<file path="src/rtl/chips_pkg.sv">
// rtl/chips_pkg.sv - shared types and constants for the Hack-style PC chips
package chips_pkg;

  typedef enum logic [0:0] {
    RUN  = 1'b0,
    HALT = 1'b1
  } pc_state_e;

  // Bit positions inside jbits = {j1, j2, j3}
  localparam int unsigned J_NG  = 2;
  localparam int unsigned J_ZR  = 1;
  localparam int unsigned J_POS = 0;

  localparam logic [15:0] PC_RESET_VECTOR = 16'h0000;

endpackage

</file>
<file path="src/rtl/jump_cond_chip.sv">
// rtl/jump_cond_chip.sv - combinational Hack jump-condition evaluator
module jump_cond_chip
  import chips_pkg::*;
(
  input  logic [2:0] jbits,
  input  logic       zr,
  input  logic       ng,
  input  logic       jmp_en,
  output logic       cond
);

  // zr=ng=1 cannot come from the ALU but is evaluated literally anyway
  assign cond = jmp_en & ((jbits[J_NG]  & ng) |
                          (jbits[J_ZR]  & zr) |
                          (jbits[J_POS] & ~ng & ~zr));

endmodule

</file>
<file path="src/rtl/pc_16bit_chip.sv">
// rtl/pc_16bit_chip.sv - program counter with conditional jump, RUN-cycle counter and end-loop halt detection
module pc_16bit_chip
  import chips_pkg::*;
#(
  parameter int                WIDTH        = 16,
  parameter logic [WIDTH-1:0]  RESET_VECTOR = WIDTH'(PC_RESET_VECTOR),
  parameter int                HALT_DETECT  = 1
) (
  input  logic             clk,
  input  logic             reset,
  input  logic [WIDTH-1:0] in,
  input  logic             load,
  input  logic             inc,
  input  logic             clear,
  input  logic             jmp_en,
  input  logic [2:0]       jbits,
  input  logic             zr,
  input  logic             ng,
  output logic [WIDTH-1:0] out,
  output logic             jumped,
  output logic             halted,
  output logic [WIDTH-1:0] cycles
);

  logic [WIDTH-1:0] pc_q, pc_d;
  logic [WIDTH-1:0] cyc_q, cyc_d;
  logic             jumped_q, jumped_d;
  pc_state_e        state_q, state_d;
  logic             cond;
  logic             ld;
  logic             end_loop;

  jump_cond_chip u_jump_cond (
    .jbits  (jbits),
    .zr     (zr),
    .ng     (ng),
    .jmp_en (jmp_en),
    .cond   (cond)
  );

  assign ld = load | cond;

  // "@END; 0;JMP" targets itself, "(END) 0;JMP" targets the previous word
  assign end_loop = (in == pc_q) || (in == (pc_q - WIDTH'(1)));

  always_comb begin
    pc_d     = pc_q;
    cyc_d    = cyc_q;
    state_d  = state_q;
    jumped_d = 1'b0;
    if (state_q == HALT) begin
      if (clear) begin
        pc_d    = RESET_VECTOR;
        cyc_d   = '0;
        state_d = RUN;
      end
    end else begin
      jumped_d = cond & ~clear;
      if (clear) begin
        pc_d  = RESET_VECTOR;
        cyc_d = '0;
      end else begin
        if (ld) begin
          pc_d = in;
        end else if (inc) begin
          pc_d = pc_q + WIDTH'(1);
        end
        if (cyc_q != {WIDTH{1'b1}}) begin
          cyc_d = cyc_q + WIDTH'(1);
        end
        if ((HALT_DETECT != 0) && cond && end_loop) begin
          state_d = HALT;
        end
      end
    end
  end

  always_ff @(posedge clk or posedge reset) begin
    if (reset) begin
      pc_q     <= RESET_VECTOR;
      cyc_q    <= '0;
      jumped_q <= 1'b0;
      state_q  <= RUN;
    end else begin
      pc_q     <= pc_d;
      cyc_q    <= cyc_d;
      jumped_q <= jumped_d;
      state_q  <= state_d;
    end
  end

  assign out    = pc_q;
  assign cycles = cyc_q;
  assign jumped = jumped_q;
  assign halted = (state_q == HALT);

endmodule
</file>
<file path="config.mk">
export PLATFORM = ihp-sg13g2
export DESIGN_NAME = pc_16bit_chip
export DESIGN_NICKNAME = d
export VERILOG_FILES = /design/src/rtl/chips_pkg.sv /design/src/rtl/jump_cond_chip.sv /design/src/rtl/pc_16bit_chip.sv
export SDC_FILE = /design/constraint.sdc
export NUM_CORES = 1
export LEC_CHECK = 0
export BUFFER_PORTS_ARGS = -buffer_cell sg13g2_buf_2
export CAP_MARGIN = 20
export CELL_PAD_IN_SITES_DETAIL_PLACEMENT = 0
export CELL_PAD_IN_SITES_GLOBAL_PLACEMENT = 2
export CORE_ASPECT_RATIO = 0.6
export CORE_MARGIN = 30
export CORE_UTILIZATION = 30
export CTS_CLUSTER_DIAMETER = 120
export DETAILED_ROUTE_END_ITERATION = 10
export PLACE_DENSITY = 0.74
export SYNTH_ARGS = -nofsm -noshare
export SYNTH_HDL_FRONTEND = slang
export SYNTH_SLANG_ARGS = --single-unit
</file>
<file path="constraint.sdc">
create_clock -name clk -period 1.5 [get_ports clk]
set_input_delay 0.075 -clock clk [delete_from_list [all_inputs] [get_ports clk]]
set_output_delay 0.075 -clock clk [all_outputs]
set_load 0.03 [all_outputs]
</file>
<file path="ihp-sg13g2_excerpts/config.mk">
# Some lines of ihp-sg13g2/config.mk
# A value set with ?= is a default, which the design's own settings replace.
export DONT_USE_CELLS += \
sg13g2_lgcp_1 \
sg13g2_sighold \
sg13g2_slgcp_1 \
sg13g2_dfrbp_2
export MIN_ROUTING_LAYER    ?= Metal2
export MAX_ROUTING_LAYER    ?= Metal5
</file>
<file path="ihp-sg13g2_excerpts/tech.lef">
# Some lines of ihp-sg13g2/lef/sg13g2_tech.lef
LAYER Metal2
  TYPE ROUTING ;
  DIRECTION VERTICAL ;
  PITCH 0.48 ;
  WIDTH 0.20 ;
END Metal2
LAYER Metal3
  TYPE ROUTING ;
  DIRECTION HORIZONTAL ;
  PITCH 0.42 ;
  WIDTH 0.20 ;
END Metal3
LAYER Metal4
  TYPE ROUTING ;
  DIRECTION VERTICAL ;
  PITCH 0.48 ;
  WIDTH 0.20 ;
END Metal4
LAYER Metal5
  TYPE ROUTING ;
  DIRECTION HORIZONTAL ;
  PITCH 0.42 ;
  WIDTH 0.20 ;
END Metal5
# Some lines of ihp-sg13g2/lef/sg13g2_stdcell.lef
SITE CoreSite
  CLASS CORE ;
  SIZE 0.48 BY 3.78 ;
END CoreSite
</file>
<file path="ihp-sg13g2_excerpts/setRC.tcl">
# Some lines of ihp-sg13g2/setRC.tcl
# kohm/um and pF/um, for estimates until the routed wires are extracted.
set_layer_rc -layer Metal2 -resistance 2.53519E-03 -capacitance 1.69121E-04
set_layer_rc -layer Metal3 -resistance 1.54329E-03 -capacitance 1.82832E-04
set_layer_rc -layer Metal4 -resistance 6.31424E-04 -capacitance 1.66454E-04
set_layer_rc -layer Metal5 -resistance 6.84051E-04 -capacitance 8.57431E-05
set_wire_rc -signal -resistance 2.07259E-03 -capacitance 1.73072E-04
set_wire_rc -clock -resistance 2.48603E-03 -capacitance 1.44812E-04
</file>
<file path="ihp-sg13g2_excerpts/cells.lib">
/* Parts of the Liberty data used for synthesis and timing (excerpt, values as in the source).
   Cells: for some kinds of gate, the type with the most instances after synthesis (run 1). It also
   covers part of the worst setup path after layout (run 1). Delay tables are given for some arcs of
   that path. Of an arc's conditions, only those that set its delay on the path are kept. Further
   tables are examples, with their first few index points only. Everything else is left out. */
/* ihp-sg13g2/lib/sg13g2_stdcell_typ_1p20V_25C.lib */
library (sg13g2_stdcell_typ_1p20V_25C) {
  delay_model : table_lookup;
  capacitive_load_unit (1,pf);
  leakage_power_unit : "1pW";
  time_unit : "1ns";
  voltage_unit : "1V";
  input_threshold_pct_fall : 50;
  input_threshold_pct_rise : 50;
  nom_temperature : 25;
  nom_voltage : 1.2;
  output_threshold_pct_fall : 50;
  output_threshold_pct_rise : 50;
  slew_lower_threshold_pct_fall : 20;
  slew_lower_threshold_pct_rise : 20;
  slew_upper_threshold_pct_fall : 80;
  slew_upper_threshold_pct_rise : 80;
  operating_conditions (sg13g2_stdcell_typ_1p20V_25C) {
    process : 1;
    temperature : 25;
    voltage : 1.2;
  }
  lu_table_template (TIMING_DELAY_7x7ds1) {
    variable_1 : input_net_transition;
    variable_2 : total_output_net_capacitance;
  }
  power_lut_template (passive_POWER_7x1ds1) {
    variable_1 : input_transition_time;
  }
  cell (sg13g2_dfrbpq_1) {
    area : 48.9888;
    cell_leakage_power : 510.516;
    pin (Q) {
      direction : "output";
      function : "IQ";
      timing () {
        related_pin : "CLK";
        timing_sense : non_unate;
        timing_type : rising_edge;
        cell_rise (TIMING_DELAY_7x7ds1) {
          index_1 ("0.0186, 0.0966, 0.174, 0.3294, 0.6408, 1.263, 2.5074");
          index_2 ("0.001, 0.0234, 0.039, 0.0648, 0.108, 0.18, 0.3");
          values ( \
            "0.156312, 0.221556, 0.264872, 0.336742, 0.456284, 0.655461, 0.98727", \
            "0.193883, 0.259702, 0.303134, 0.374646, 0.494267, 0.693571, 1.02603", \
            "0.219552, 0.28525, 0.328671, 0.400172, 0.519756, 0.718981, 1.05283", \
            "0.258003, 0.323679, 0.367198, 0.438686, 0.558207, 0.75734, 1.0894", \
            "0.313349, 0.378983, 0.422406, 0.494019, 0.613563, 0.812697, 1.14462", \
            "0.389671, 0.455303, 0.498808, 0.570266, 0.689911, 0.889149, 1.22102", \
            "0.492522, 0.55849, 0.601935, 0.673454, 0.793027, 0.992345, 1.32417" \
          );
        }
      }
    }
    pin (CLK) {
      direction : "input";
      capacitance : 0.00276968;
      internal_power () {
        rise_power (passive_POWER_7x1ds1) {
          index_1 ("0.0186, 0.0966, 0.174");
          values ( \
            "0.0110468, 0.0106605, 0.0106869" \
          );
        }
      }
    }
    pin (D) {
      direction : "input";
      capacitance : 0.00141962;
    }
    pin (RESET_B) {
      direction : "input";
      capacitance : 0.00508666;
    }
    ff (IQ,IQN) {
      clear : "RESET_B'";
      clocked_on : "CLK";
      next_state : "D";
    }
  }
  cell (sg13g2_inv_1) {
    area : 5.4432;
    cell_leakage_power : 63.0032;
    pin (Y) {
      direction : "output";
      function : "!(A)";
    }
    pin (A) {
      direction : "input";
      capacitance : 0.00286745;
    }
  }
  cell (sg13g2_mux2_1) {
    area : 18.144;
    pin (X) {
      direction : "output";
      function : "(!S*A0)+(S*A1)";
      timing () {
        related_pin : "S";
        timing_sense : positive_unate;
        timing_type : combinational;
        when : "(!A0 * A1)";
        cell_rise (TIMING_DELAY_7x7ds1) {
          index_1 ("0.0186, 0.0966, 0.174, 0.3294, 0.6408, 1.263, 2.5074");
          index_2 ("0.001, 0.0234, 0.039, 0.0648, 0.108, 0.18, 0.3");
          values ( \
            "0.0808728, 0.150152, 0.193838, 0.265669, 0.385407, 0.584785, 0.916762", \
            "0.113414, 0.183284, 0.227079, 0.298858, 0.418772, 0.617998, 0.949924", \
            "0.136715, 0.207691, 0.251577, 0.32345, 0.443238, 0.642549, 0.974643", \
            "0.171314, 0.244714, 0.288712, 0.360701, 0.480434, 0.679789, 1.01169", \
            "0.219989, 0.299167, 0.343024, 0.41516, 0.53493, 0.734569, 1.06642", \
            "0.282658, 0.373902, 0.418993, 0.490737, 0.610973, 0.810027, 1.14211", \
            "0.36298, 0.472968, 0.520724, 0.594256, 0.714521, 0.914576, 1.24661" \
          );
        }
      }
    }
    pin (A0) {
      direction : "input";
      capacitance : 0.00278055;
    }
    pin (A1) {
      direction : "input";
      capacitance : 0.00288461;
    }
    pin (S) {
      direction : "input";
      capacitance : 0.00505031;
    }
  }
  cell (sg13g2_nand3_1) {
    area : 9.072;
    cell_leakage_power : 87.1848;
    pin (Y) {
      direction : "output";
      function : "!(A*B*C)";
    }
    pin (A) {
      direction : "input";
      capacitance : 0.00287977;
    }
    pin (B) {
      direction : "input";
      capacitance : 0.00300949;
    }
    pin (C) {
      direction : "input";
      capacitance : 0.00297917;
    }
  }
  cell (sg13g2_nor3_1) {
    area : 9.072;
    cell_leakage_power : 95.0841;
    pin (Y) {
      direction : "output";
      function : "!(A+B+C)";
    }
    pin (A) {
      direction : "input";
      capacitance : 0.00301098;
    }
    pin (B) {
      direction : "input";
      capacitance : 0.00302226;
    }
    pin (C) {
      direction : "input";
      capacitance : 0.00289876;
    }
  }
  cell (sg13g2_o21ai_1) {
    area : 9.072;
    cell_leakage_power : 126.64;
    pin (Y) {
      direction : "output";
      function : "!((A1+A2)*B1)";
    }
    pin (A1) {
      direction : "input";
      capacitance : 0.00337155;
    }
    pin (A2) {
      direction : "input";
      capacitance : 0.0033406;
    }
    pin (B1) {
      direction : "input";
      capacitance : 0.00320963;
    }
  }
}
</file>
### Cells and area after synthesis (run 1), for the excerpt's cell types

Cells by type
* o21ai_1: count 37, total area 335.7 µm²
* dfrbpq_1: count 34, total area 1665.6 µm²
* inv_1: count 26, total area 141.5 µm²
* nor3_1: count 23, total area 208.7 µm²
* nand3_1: count 22, total area 199.6 µm²
* mux2_1: count 5, total area 90.7 µm²
* other types (28): count 174, total area 1915.4 µm²
* all cells: count 321, total area 4557.2 µm²

### Cell delays on the worst setup path of the routed design (run 1)

Loads are pin plus wire capacitance. Wire resistance can move a delay away from a plain table lookup.

* kind: reg-to-reg
* launch clock arrival: 0.1690 ns

Arcs
* dfrbpq_1: arc CLK to Q, edge in and out rise to rise, wire delay to the input 0.0000 ns, input transition 0.0259 ns, fanout 4, load 0.0157 pF, cell delay 0.2027 ns, arrival at the output 0.3717 ns
* buf_1: arc A to X, edge in and out rise to rise, wire delay to the input 0.0001 ns, input transition 0.0720 ns, fanout 6, load 0.0310 pF, cell delay 0.1595 ns, arrival at the output 0.5313 ns
* xor2_1: arc A to X, edge in and out rise to rise, wire delay to the input 0.0004 ns, input transition 0.1320 ns, fanout 2, load 0.0124 pF, cell delay 0.1874 ns, arrival at the output 0.7191 ns
* mux2_1: arc S to X, edge in and out rise to rise, wire delay to the input 0.0001 ns, input transition 0.1313 ns, fanout 1, load 0.0064 pF, cell delay 0.1407 ns, arrival at the output 0.8599 ns
* nand4_1: arc D to Y, edge in and out rise to fall, wire delay to the input 0.0001 ns, input transition 0.0440 ns, fanout 1, load 0.0041 pF, cell delay 0.1158 ns, arrival at the output 0.9758 ns
* nor4_1: arc B to Y, edge in and out fall to rise, wire delay to the input 0.0000 ns, input transition 0.0984 ns, fanout 1, load 0.0048 pF, cell delay 0.1823 ns, arrival at the output 1.1582 ns
* nand4_1: arc B to Y, edge in and out rise to fall, wire delay to the input 0.0000 ns, input transition 0.1432 ns, fanout 1, load 0.0057 pF, cell delay 0.1483 ns, arrival at the output 1.3065 ns
* o21ai_1: arc A1 to Y, edge in and out fall to rise, wire delay to the input 0.0001 ns, input transition 0.1089 ns, fanout 1, load 0.0031 pF, cell delay 0.1134 ns, arrival at the output 1.4200 ns

* data arrival time: 1.4200 ns
* data required time: 1.5431 ns
* setup slack: 0.1231 ns

==> qor.json, run 1 <==
{
  "layout-drive-gt1-share_pct": 18.8,
  "drt-wirelength-per-cell_um": 29.4,
  "globalRouteOverflowTotal": 0,
  "place_congestion": 0.508,
  "power.leakage_nw": 611,
  "design.portCount": 61,
  "detail_route.vias_per_cell": 6.06,
  "end_kind": "flip-flop",
  "critPathRequiredTime_ns": 1.54,
  "firstDrtPassIters": 4,
  "fin_crit_sh_pct": 91.8,
  "post_cts_hold_buffer_count": 0,
  "diodes": 0,
  "synth.yosys.warnings": 1,
  "pin_count_of_the_biggest_net_entering_global_routing": 9,
  "synth_seq_cells": 34,
  "dp_hpwl_um": 10500,
  "hp-class": "in2reg",
  "grt_pass1_wl_um": 19000,
  "synth_cell_type_count": 34,
  "insertion_delay_ns": 0.17,
  "totalNegativeSetupSlack_ns": 0,
  "post_synth_instance_area_um2": 4560,
  "antenna_violations_before_repair": 0,
  "drv_fanout": 0,
  "synthesized_nets": 348,
  "cts_setup_buffers": 0,
  "drv_slew": 0,
  "setup_viol_count_final": 0,
  "max_slew_margin_pct": 88.9,
  "die_w_um": 219,
  "cts.root.buffer_cell": "sg13g2_buf_8",
  "critical_path_arrival_ns": 1.42,
  "status": "finished, final reports clean",
  "fp-row-count": 25,
  "tightest_slew_ns": 0.278,
  "drtIter0Drc": 122,
  "die_area_um2": 34100,
  "power.density_cell_area_nw_per_um2": 444,
  "drc": 0,
  "crit_fanout": 6,
  "postSynthAreaPerCell_um2": 14.2,
  "setup_repair_after_global_routing_missed_its_margin": "no",
  "taps": 0,
  "ys_dominant_reg_cell": "sg13g2_dfrbpq_1",
  "syn-instance-count": 321,
  "layout.core_utilization_pct": 36.6,
  "tritoncts.num_buffers": 9,
  "cts-htree-levels": 3,
  "timing.critical_path.from_type": "flip-flop",
  "grt_pass1_vias": 2796,
  "gr-usage-all-layers_pct": 4.99,
  "clock.fmax_mhz": 726,
  "initial_core_utilization_pct": 30.4,
  "fin_worst_skew_ns": 0.00352,
  "path_clk_slew_ns": 0.03,
  "core_ar_um2": 15000,
  "final_antenna_net_count": 0,
  "irDropWorstVdd_mv": 5.28,
  "cts_resized": 0,
  "layout_min_cycle_time_ns": 1.38,
  "cts_tree": "done",
  "design.final.nets": 448,
  "holdWs_ns": 0.114,
  "seq_area_frac_synth_pct": 36.5,
  "area_growth_pct": 20.5,
  "timing.final.hold_violations": 0,
  "crit_type": "reg2reg",
  "routed-via-count": 2576,
  "clk_path_buf_depth": 2,
  "routed_wirelength_um": 12500,
  "layout.filler_cells": 1022,
  "maxCapViolCount": 0,
  "port_buffers": 60,
  "die_y_um": 155,
  "clock_sink_count": 34
}
## synth_stat cells (2+ instances only)
library cell,n,area [µm²]
sg13g2_nand2_1,14,102
sg13g2_or4_2,2,32.7
sg13g2_or4_1,5,72.6
sg13g2_nor2_1,23,167
sg13g2_buf_1,6,43.5
sg13g2_mux2_1,5,90.7
sg13g2_dfrbpq_1,34,1670
sg13g2_a21oi_1,6,54.4
sg13g2_or2_1,5,45.4
sg13g2_a21o_1,3,38.1
sg13g2_nor2b_1,6,54.4
sg13g2_nand3_1,22,200
sg13g2_a22oi_1,15,163
sg13g2_nor4_1,5,54.4
sg13g2_nor4_2,2,43.5
sg13g2_nand2b_1,4,36.3
sg13g2_buf_8,2,47.2
sg13g2_and3_1,2,25.4
sg13g2_nand4_1,14,152
sg13g2_o21ai_1,37,336
sg13g2_xor2_1,20,290
sg13g2_buf_2,7,63.5
sg13g2_inv_1,26,142
sg13g2_xnor2_1,10,145
sg13g2_nor3_1,23,209
sg13g2_and2_1,15,136
## routing by layer
layer | track usage (%) | vias up | routed length [µm]
Metal1 | - | 1360 | -
Metal2 | 10.7 | 1188 | 5980
Metal3 | 9.36 | 28 | 6430
Metal4 | 0 | 0 | 104
Metal5 | 0 | - | 0
## critical path, cell delays in order, from the launching register on
cell and delay [ns]:
sg13g2_dfrbpq_1 0.20, sg13g2_buf_1 0.16, sg13g2_xor2_1 0.19, sg13g2_mux2_1 0.14, sg13g2_nand4_1 0.12, sg13g2_nor4_1 0.18
sg13g2_nand4_1 0.15, sg13g2_o21ai_1 0.11
## cell type report
cell class | instances | area (µm²) | share of cell area [%]
multi-input cells | 245 | 2550 | 46.4
flip-flops and latches | 34 | 1670 | 30.3
repair buffers | 105 | 891 | 16.2
clock buffers | 9 | 212 | 3.86
inverters | 26 | 142 | 2.58
clock inverters | 6 | 32.7 | 0.594
## power breakdown
group          internal, mW  switching (mW)
combinational         0.162           0.245
sequential             1.27          0.0261
clock                 0.452           0.282
total                  1.89           0.553
## per-stage QoR
stage / cell area [µm²] / power (mW) / cells / worst slack, ns
2_1_floorplan: 4560 / 1.58 / 321 / 0.0544
3_5_place_dp: 5250 / 1.72 / 410 / 0.142
3_3_place_gp: 5250 / 1.72 / 410 / 0.152
4_1_cts: 5490 / 2.46 / 425 / 0.137
6_report: 5490 / 2.44 / 425 / 0.123
5_1_grt: 5490 / 2.54 / 425 / 0.00391
## placed cells by master, fill, tap and decap left out, drive strengths merged, types with 15 or more instances in the layout
cell    synthesis  layout
and2           15      15
o21ai          37      37
nor2           23      23
nor3           24      24
a22oi          15      15
inv            26      32
dfrbpq         34      34
buf            16     114
nand3          22      22
xor2           20      20
## worst paths after layout
kind,from,end,slack [ns],cells after the start
worst max-delay path,out[1],halted,0.12,7
worst min-delay path,jmp_en,jumped,0.11,3
worst max register to register,out[1],halted,0.12,7
worst min register to register,cycles[14],cycles[14],0.31,2
max in group asynchronous,reset,out[0],0.87,4
min in group asynchronous,reset,cycles[0],0.19,2
## registers in the layout (all words and copies together) (netlist names)
name / count
cycles: 16
out: 16
halted: 1
jumped: 1
## cells by family after synthesis
kind of cell / after synthesis / share of synthesized area [%]
AOI/OAI and AO/OA: 62 / 13.3
muxes: 6 / 2.43
and+or+nand+nor: 147 / 30.7
DFF: 34 / 36.5
xor gates and xnor gates: 30 / 9.56
buffers and inverters: 42 / 7.49
Note: power is estimated with default switching activity, not from simulation.
==> run 2: changes to the inputs <==
- PLACE_DENSITY: 0.74 -> 0.77
- clock period: 1.5 -> 1.2 ns (I/O delays scaled with it)
==> run 2 against run 1 <==
The flow now finishes with violations (setup timing). Combinational power up 45%. Global-route usage rose by 0.12 points. Sequential share of layout area fell by 2.7 points. Sequential cell count did not move. Clock-buffer cell count up 1. Worst setup slack worse by 0.20 ns. First-iteration DRC count is 9.8% lower. Critical path depth unchanged. Maximum frequency rose by 7.5%. Critical path type unchanged. Largest cell class unchanged.
==> qor.json, run 2 (synthesized netlist as in run 1, its figures left out) <==
{
  "status": "complete, but fails checks",
  "violated_checks": "setup timing",
  "area_growth_pct": 33.8,
  "metal4RoutedLength": {"value": 129, "unit": "µm", "change": "+24%"},
  "fin_worst_skew": {"value": 0.00520, "unit": "ns", "change": "+0.00168 ns"},
  "postPlaceCellArea": {"value": 5650, "unit": "µm²", "change": "+7.7%"},
  "worstReg2RegEnd": "halted",
  "highest-signal-layer": "Metal4",
  "timing.reg2reg.setup_slack": {"value": -0.08, "unit": "ns", "change": "-0.20 ns"},
  "design.portCount": {"value": 61, "change": "unchanged"},
  "routed-via-count": {"value": 2731, "change": "+6.0%"},
  "hp-class": "in2reg",
  "end_kind": "flip-flop",
  "comb_power_share": {"value": 18.7, "unit": "%", "change": "+2.0 points"},
  "critPathCapture": "halted",
  "die_y": {"value": 155, "unit": "µm", "change": "unchanged"},
  "cp-startpoint": "out[3]",
  "critical_path_arrival": {"value": 1.33, "unit": "ns", "change": "-0.09 ns"},
  "die_w": {"value": 219, "unit": "µm", "change": "unchanged"},
  "timing.final.hold_violations": {"value": 0, "change": "unchanged"},
  "taps": {"value": 0, "change": "unchanged"},
  "clock_sink_count": {"value": 34, "change": "unchanged"},
  "holdWs": {"value": 0.100, "unit": "ns", "change": "-0.0144 ns"},
  "antenna_violations_before_repair": {"value": 0, "change": "unchanged"},
  "gr-usage-all-layers": {"value": 5.11, "unit": "%", "change": "+0.12 points"},
  "cts-htree-levels": {"value": 3, "change": "unchanged"},
  "drc": {"value": 0, "change": "unchanged"},
  "irDropWorstVdd": {"value": 8.10, "unit": "mV", "change": "+53%"},
  "routed_wirelength": {"value": 13300, "unit": "µm", "change": "+6.1%"},
  "cts.root.buffer_cell": "sg13g2_buf_8",
  "globalRouteOverflowTotal": {"value": 0, "change": "unchanged"},
  "layout-drive-gt1-share": {"value": 27.5, "unit": "%", "change": "+8.6 points"},
  "place_congestion": {"value": 0.504, "change": "-0.81%"},
  "critical_path.reg2reg.startpoint": "out[3]",
  "dp_hpwl": {"value": 11100, "unit": "µm", "change": "+5.5%"},
  "cts_tree": "done",
  "drv_slew": {"value": 0, "change": "unchanged"},
  "insertion_delay": {"value": 0.17, "unit": "ns", "change": "about the same"},
  "power.leakage": {"value": 578, "unit": "nW", "change": "-5.3%"},
  "core_ar": {"value": 15000, "unit": "µm²", "change": "unchanged"},
  "crit_fanout": {"value": 5, "change": "-1"},
  "switching_power": {"value": 0.727, "unit": "mW", "change": "+31%"},
  "placedCellCount": {"value": 453, "change": "+10%"},
  "grt_pass1_wl": {"value": 19500, "unit": "µm", "change": "+2.3%"},
  "setup_repair_after_global_routing_missed_its_margin": "yes",
  "drtIter0Drc": {"value": 110, "change": "-9.8%"},
  "layout.cells.most_common": "sg13g2_buf_2",
  "setup_viol_count_final": {"value": 4, "change": "+4"},
  "power.density_cell_area": {"value": 516, "unit": "nW/µm²", "change": "+16%"},
  "firstDrtPassIters": {"value": 4, "change": "unchanged"},
  "detail_route.vias_per_cell": {"value": 5.73, "change": "-5.5%"},
  "clock_power_share": {"value": 29.6, "unit": "%", "change": "-0.5 points"},
  "maxCapViolCount": {"value": 0, "change": "unchanged"},
  "wl_metal2": {"value": 6260, "unit": "µm", "change": "+4.7%"},
  "max_slew_margin": {"value": 89.9, "unit": "%", "change": "+0.96 points"},
  "timing.critical_path.from_type": "flip-flop",
  "path_clk_slew": {"value": 0.03, "unit": "ns", "change": "about the same"},
  "drt-wirelength-per-cell": {"value": 27.8, "unit": "µm", "change": "-5.4%"},
  "finish.cell_count_without_fillers": {"value": 477, "change": "+12%"},
  "power.internal": {"value": 2.42, "unit": "mW", "change": "+28%"},
  "fin_crit_sh": {"value": 107, "unit": "%", "change": "+15 points"},
  "metal3_wirelength": {"value": 6890, "unit": "µm", "change": "+7.2%"},
  "critPathRequiredTime": {"value": 1.25, "unit": "ns", "change": "-0.29 ns"},
  "smallest_setup_slack_after_layout": {"value": -0.0812, "unit": "ns", "change": "-0.204 ns"},
  "final_antenna_net_count": {"value": 0, "change": "unchanged"},
  "mostFrequentLayoutCells": "sg13g2_buf_2, sg13g2_buf_1, sg13g2_o21ai_1",
  "post_cts_hold_buffer_count": {"value": 0, "change": "unchanged"},
  "layout_min_cycle_time": {"value": 1.28, "unit": "ns", "change": "-0.0957 ns"},
  "fp-row-count": {"value": 25, "change": "unchanged"},
  "tightest_slew": {"value": 0.254, "unit": "ns", "change": "-0.0242 ns"},
  "p_seq_share": {"value": 51.7, "unit": "%", "change": "-1.5 points"},
  "initial_core_utilization": {"value": 30.4, "unit": "%", "change": "unchanged"},
  "pre_cts_ws": {"value": -0.0881, "unit": "ns", "change": "-0.230 ns"},
  "clock.fmax": {"value": 781, "unit": "MHz", "change": "+7.5%"},
  "design.final.nets": {"value": 499, "change": "+11%"},
  "port_buffers": {"value": 60, "change": "unchanged"},
  "tritoncts.num_buffers": {"value": 9, "change": "unchanged"},
  "p_sw_share": {"value": 23.1, "unit": "%", "change": "+0.41 points"},
  "layout.filler_cells": {"value": 1006, "change": "-1.6%"},
  "pin_count_of_the_biggest_net_entering_global_routing": {"value": 9, "change": "unchanged"},
  "clk_path_buf_depth": {"value": 2, "change": "unchanged"},
  "crit_type": "reg2reg",
  "drv_fanout": {"value": 0, "change": "unchanged"},
  "layout.core_utilization": {"value": 40.6, "unit": "%", "change": "+4.0 points"},
  "grt_pass1_vias": {"value": 2907, "change": "+4.0%"},
  "rr_worst_depth": {"value": 7, "change": "unchanged"},
  "final_cell_area": {"value": 6100, "unit": "µm²", "change": "+11%"},
  "diodes": {"value": 0, "change": "unchanged"},
  "die_area": {"value": 34100, "unit": "µm²", "change": "unchanged"}
}
## run 2: cell types whose count changed in the layout (fill, tap and decap cells not counted), moves of 6 or more
| cell | before | now |
|---|---|---|
| sg13g2_buf_1 | 42 | 73 |
| sg13g2_buf_2 | 62 | 78 |
| sg13g2_dfrbpq_1 | 34 | 22 |
| sg13g2_dfrbpq_2 | 0 | 12 |
| sg13g2_nand2_1 | 14 | 8 |
| sg13g2_nand2_2 | 0 | 6 |
| sg13g2_nor3_1 | 23 | 15 |
| sg13g2_nor3_2 | 1 | 9 |
## run 2: timing repair
action | CTS | global route
pin swaps | 8 | 21
setup buffers | 1 | 7
resized for setup | 3 | 23
endpoints found under the setup margin | 10 | 21
## run 2: how the worst min path moves through the flow
| stage | start | endpoint | slack [ns] | cells after the start |
|---|---|---|---|---|
| finish | jmp_en | jumped | 0.10 | 3 |
| global route | jmp_en | jumped | 0.09 | 3 |
| CTS | jmp_en | jumped | 0.08 | 3 |
| detailed placement | jmp_en | jumped | 0.27 | 3 |
| global placement | jmp_en | jumped | 0.26 | 3 |
| floorplan | jmp_en | jumped | 0.16 | 2 |
## run 2: stage by stage
stage                     power, mW  setup TNS, ns
after floorplan                1.99         -0.210
final                          3.15         -0.162
after detailed placement       2.21         -0.326
after global routing           3.27          -1.12
after CTS                      3.15         -0.187
after global placement         2.21         -0.146
## run 2: power by group through the flow
stage	logic [mW]	registers [mW]	clock network, mW
floorplan	0.299	1.69	0
global placement	0.571	1.63	0
detailed placement	0.571	1.64	0
CTS	0.579	1.62	0.952
global route	0.643	1.63	0.996
finish	0.590	1.63	0.932
## run 2: final cells by class
class / count / area, µm² / area share (%)
repair buffers: 156 / 1360 / 22.3
flip-flops and latches: 34 / 1690 / 27.7
clock buffers: 10 / 220 / 3.60
inverters: 26 / 142 / 2.32
clock inverters: 6 / 32.7 / 0.535
multi-input cells: 245 / 2660 / 43.5
## run 2: layer usage
layer	GRT usage, %	up-vias
Metal1	-	1465
Metal5	0	-
Metal2	10.6	1242
Metal3	9.83	24
Metal4	0	0
## run 2: worst max-delay path, cell delays in order, from the launching register on
cell and delay [ns]:
sg13g2_dfrbpq_2 0.19, sg13g2_or4_2 0.30, sg13g2_nor4_2 0.10, sg13g2_buf_2 0.13, sg13g2_mux2_2 0.18, sg13g2_o21ai_1 0.09
sg13g2_nand3_1 0.08, sg13g2_o21ai_1 0.09
==> run 3: changes to the inputs <==
- CORE_UTILIZATION: 30 -> 25
- PLACE_DENSITY: 0.77 -> 0.66
==> run 3 against run 2 <==
Sequential power about the same. Utilization shrank 4.5 points. Sequential share of layout area down 1.3 points. Clock-buffer cell count stayed put. Combinational power grew 4.6%. Clock skew is 0.00077 ns lower. Highest routed layer is now Metal5. Sequential cell count unchanged. Register-to-register slack worse by 0.11 ns. The flow still finishes with violations (setup timing).
==> qor.json, run 3 (synthesized netlist as in run 1, its figures left out) <==
{
  "cts_tree": "done",
  "hp-class": "in2reg",
  "timing.critical_path.from_type": "flip-flop",
  "gr-usage-all-layers": {"value": 4.79, "unit": "%", "change": "-0.31 points"},
  "wl_metal2": {"value": 6630, "unit": "µm", "change": "+5.9%"},
  "drtIter0Drc": {"value": 150, "change": "+36%"},
  "crit_fanout": {"value": 3, "change": "-2"},
  "totalNegativeSetupSlack": {"value": -0.613, "unit": "ns", "change": "-0.451 ns"},
  "power.density_cell_area": {"value": 497, "unit": "nW/µm²", "change": "-3.7%"},
  "path_clk_slew": {"value": 0.03, "unit": "ns", "change": "about the same"},
  "routed-via-count": {"value": 2802, "change": "+2.6%"},
  "metal4RoutedLength": {"value": 141, "unit": "µm", "change": "+9.3%"},
  "irDropWorstVdd": {"value": 27.3, "unit": "mV", "change": "+240%"},
  "layout-drive-gt1-share": {"value": 29.3, "unit": "%", "change": "+1.8 points"},
  "antenna_violations_before_repair": {"value": 0, "change": "unchanged"},
  "final_antenna_net_count": {"value": 0, "change": "unchanged"},
  "taps": {"value": 0, "change": "unchanged"},
  "fin_crit_sh": {"value": 116, "unit": "%", "change": "+9.4 points"},
  "clock_power_share": {"value": 29.6, "unit": "%", "change": "about the same"},
  "grt_pass1_wl": {"value": 20400, "unit": "µm", "change": "+4.8%"},
  "firstDrtPassIters": {"value": 4, "change": "unchanged"},
  "max_slew_margin": {"value": 89.7, "unit": "%", "change": "-0.18 points"},
  "design.portCount": {"value": 61, "change": "unchanged"},
  "switching_power": {"value": 0.739, "unit": "mW", "change": "+1.7%"},
  "sequential_cell_area": {"value": 1690, "unit": "µm²", "change": "unchanged"},
  "routed_wirelength": {"value": 14000, "unit": "µm", "change": "+5.1%"},
  "critical-path-max-stage-delay": {"value": 0.25, "unit": "ns", "change": "-0.05 ns"},
  "power.leakage": {"value": 734, "unit": "nW", "change": "+27%"},
  "setup_viol_count_final": {"value": 11, "change": "+7"},
  "die_area": {"value": 38600, "unit": "µm²", "change": "+13%"},
  "wp_depth": {"value": 8, "change": "+1"},
  "timing.critical_path.mode_cell": "sg13g2_o21ai_1",
  "multi_input_area": {"value": 2660, "unit": "µm²", "change": "about the same"},
  "maxCapViolCount": {"value": 0, "change": "unchanged"},
  "critical-path-slowest-cell": "sg13g2_or4_2",
  "timing.final.hold_violations": {"value": 0, "change": "unchanged"},
  "drt-wirelength-per-cell": {"value": 28.0, "unit": "µm", "change": "+0.43%"},
  "fp-row-count": {"value": 27, "change": "+8.0%"},
  "layout.cells.most_common": "sg13g2_buf_1",
  "violated_checks": "setup timing",
  "drc": {"value": 0, "change": "unchanged"},
  "critPathCapture": "halted",
  "placedCellCount": {"value": 466, "change": "+2.9%"},
  "drv_fanout": {"value": 0, "change": "unchanged"},
  "worstPathBufferInverterCount": {"value": 2, "change": "+1"},
  "globalRouteOverflowTotal": {"value": 0, "change": "unchanged"},
  "cts.root.buffer_cell": "sg13g2_buf_8",
  "critical_path_arrival": {"value": 1.43, "unit": "ns", "change": "+0.10 ns"},
  "final_cell_area": {"value": 6410, "unit": "µm²", "change": "+5.0%"},
  "diodes": {"value": 0, "change": "unchanged"},
  "end_kind": "flip-flop",
  "rr_worst_depth": {"value": 8, "change": "+1"},
  "holdWs": {"value": 0.100, "unit": "ns", "change": "+0.0000940 ns"},
  "status": "complete, but fails checks",
  "critPathTopFamily": "simple AND/OR/NAND/NOR gates",
  "cts-htree-levels": {"value": 3, "change": "unchanged"},
  "port_buffers": {"value": 60, "change": "unchanged"},
  "finish.cell_count_without_fillers": {"value": 499, "change": "+4.6%"},
  "setup_repair_after_global_routing_missed_its_margin": "yes",
  "critPathRequiredTime": {"value": 1.24, "unit": "ns", "change": "about the same"},
  "power.internal": {"value": 2.44, "unit": "mW", "change": "+0.95%"},
  "detail_route.vias_per_cell": {"value": 5.62, "change": "-1.9%"},
  "timing.critical_path.cells": "buf_1, or4_2, nor4_2, buf_2, mux2_2, o21ai_1, nand3_1, o21ai_1",
  "tritoncts.num_buffers": {"value": 9, "change": "unchanged"},
  "postPlaceCellArea": {"value": 5840, "unit": "µm²", "change": "+3.4%"},
  "smallest_setup_slack_after_layout": {"value": -0.195, "unit": "ns", "change": "-0.113 ns"},
  "drv_slew": {"value": 0, "change": "unchanged"},
  "layout.filler_cells": {"value": 1204, "change": "+20%"},
  "cp-startpoint": "out[7]",
  "crit_type": "reg2reg",
  "p_sw_share": {"value": 23.2, "unit": "%", "change": "+0.13 points"},
  "insertion_delay": {"value": 0.18, "unit": "ns", "change": "about the same"},
  "fin_worst_skew": {"value": 0.00443, "unit": "ns", "change": "-0.000769 ns"},
  "critical_path.reg2reg.startpoint": "out[7]",
  "core_ar": {"value": 17700, "unit": "µm²", "change": "+18%"},
  "design.final.nets": {"value": 521, "change": "+4.4%"},
  "comb_power_share": {"value": 19.4, "unit": "%", "change": "+0.7 points"},
  "clock_sink_count": {"value": 34, "change": "unchanged"},
  "tightest_slew": {"value": 0.258, "unit": "ns", "change": "+0.00450 ns"},
  "die_w": {"value": 234, "unit": "µm", "change": "+6.9%"},
  "p_seq_share": {"value": 51.0, "unit": "%", "change": "-0.7 points"},
  "area_growth_pct": 40.6,
  "timing.reg2reg.setup_slack": {"value": -0.19, "unit": "ns", "change": "-0.11 ns"},
  "grt_pass1_vias": {"value": 3038, "change": "+4.5%"},
  "layout_min_cycle_time": {"value": 1.39, "unit": "ns", "change": "+0.113 ns"},
  "initial_core_utilization": {"value": 25.7, "unit": "%", "change": "-4.7 points"},
  "mostFrequentLayoutCells": "sg13g2_buf_1, sg13g2_buf_2, sg13g2_o21ai_1",
  "metal3_wirelength": {"value": 7170, "unit": "µm", "change": "+4.1%"},
  "worstReg2RegEnd": "halted",
  "highest-signal-layer": "Metal5",
  "clk_path_buf_depth": {"value": 2, "change": "unchanged"},
  "pin_count_of_the_biggest_net_entering_global_routing": {"value": 9, "change": "unchanged"},
  "dp_hpwl": {"value": 11400, "unit": "µm", "change": "+3.2%"},
  "die_y": {"value": 165, "unit": "µm", "change": "+5.9%"},
  "clock.fmax": {"value": 717, "unit": "MHz", "change": "-8.1%"},
  "place_congestion": {"value": 0.505, "change": "+0.22%"}
}
[run 3: changes by cell type in the layout (fill, tap and decap cells not counted), sizes merged]
cell,delta
buf,+22
[run 3: stage by stage]
| step | util (%) | power [mW] | setup WS [ns] |
|---|---|---|---|
| global placement | 33.0 | 2.24 | -0.148 |
| floorplan | - | 1.99 | -0.149 |
| detailed placement | 33.0 | 2.23 | -0.131 |
| finish | 36.1 | 3.18 | -0.195 |
| CTS | 35.0 | 3.21 | -0.137 |
| global route | 36.1 | 3.32 | -0.243 |
[run 3: timing repair]
item	CTS	global route
setup buffers	9	10
hold buffers	0	0
setup endpoints to repair	7	23
gates resized for setup	11	27
pin swaps	9	22
[run 3: how the worst min path moves through the flow]
stage,endpoint,startpoint,slack (ns),depth (start not counted)
floorplan,jumped,jmp_en,0.16,2
global placement,jumped,jmp_en,0.29,3
finish,jumped,jmp_en,0.10,3
detailed placement,jumped,jmp_en,0.29,3
CTS,jumped,jmp_en,0.1,3
global route,jumped,jmp_en,0.11,3
[run 3: power by group through the flow]
| stage | Clock (mW) | Sequential [mW] | Combinational [mW] |
|---|---|---|---|
| after floorplan | 0 | 1.69 | 0.299 |
| after global placement | 0 | 1.64 | 0.600 |
| after detailed placement | 0 | 1.64 | 0.597 |
| after CTS | 0.967 | 1.62 | 0.614 |
| after global routing | 1.02 | 1.63 | 0.671 |
| final | 0.943 | 1.63 | 0.617 |
[run 3: final cells by class]
cell class,count,area share (%)
Clock inverter,6,0.510
Inverter,26,2.21
Multi-Input combinational cell,245,41.5
Timing Repair Buffer,178,26.0
Clock buffer,10,3.43
Sequential cell,34,26.3
[run 3: worst reg2reg max path, stage delays in order (launching register included)]
cell             delay [ns]
sg13g2_dfrbpq_2        0.18
sg13g2_buf_1           0.07
sg13g2_or4_2           0.25
sg13g2_nor4_2          0.15
sg13g2_buf_2           0.12
sg13g2_mux2_2          0.18
sg13g2_o21ai_1         0.10
sg13g2_nand3_1         0.10
sg13g2_o21ai_1         0.11
[run 3: layer usage]
| metal | vias to the layer above | track usage [%] |
|---|---|---|
| Metal1 | 1504 | - |
| Metal2 | 1269 | 10.1 |
| Metal3 | 27 | 9.11 |
| Metal4 | 2 | 0 |
| Metal5 | - | 0 |
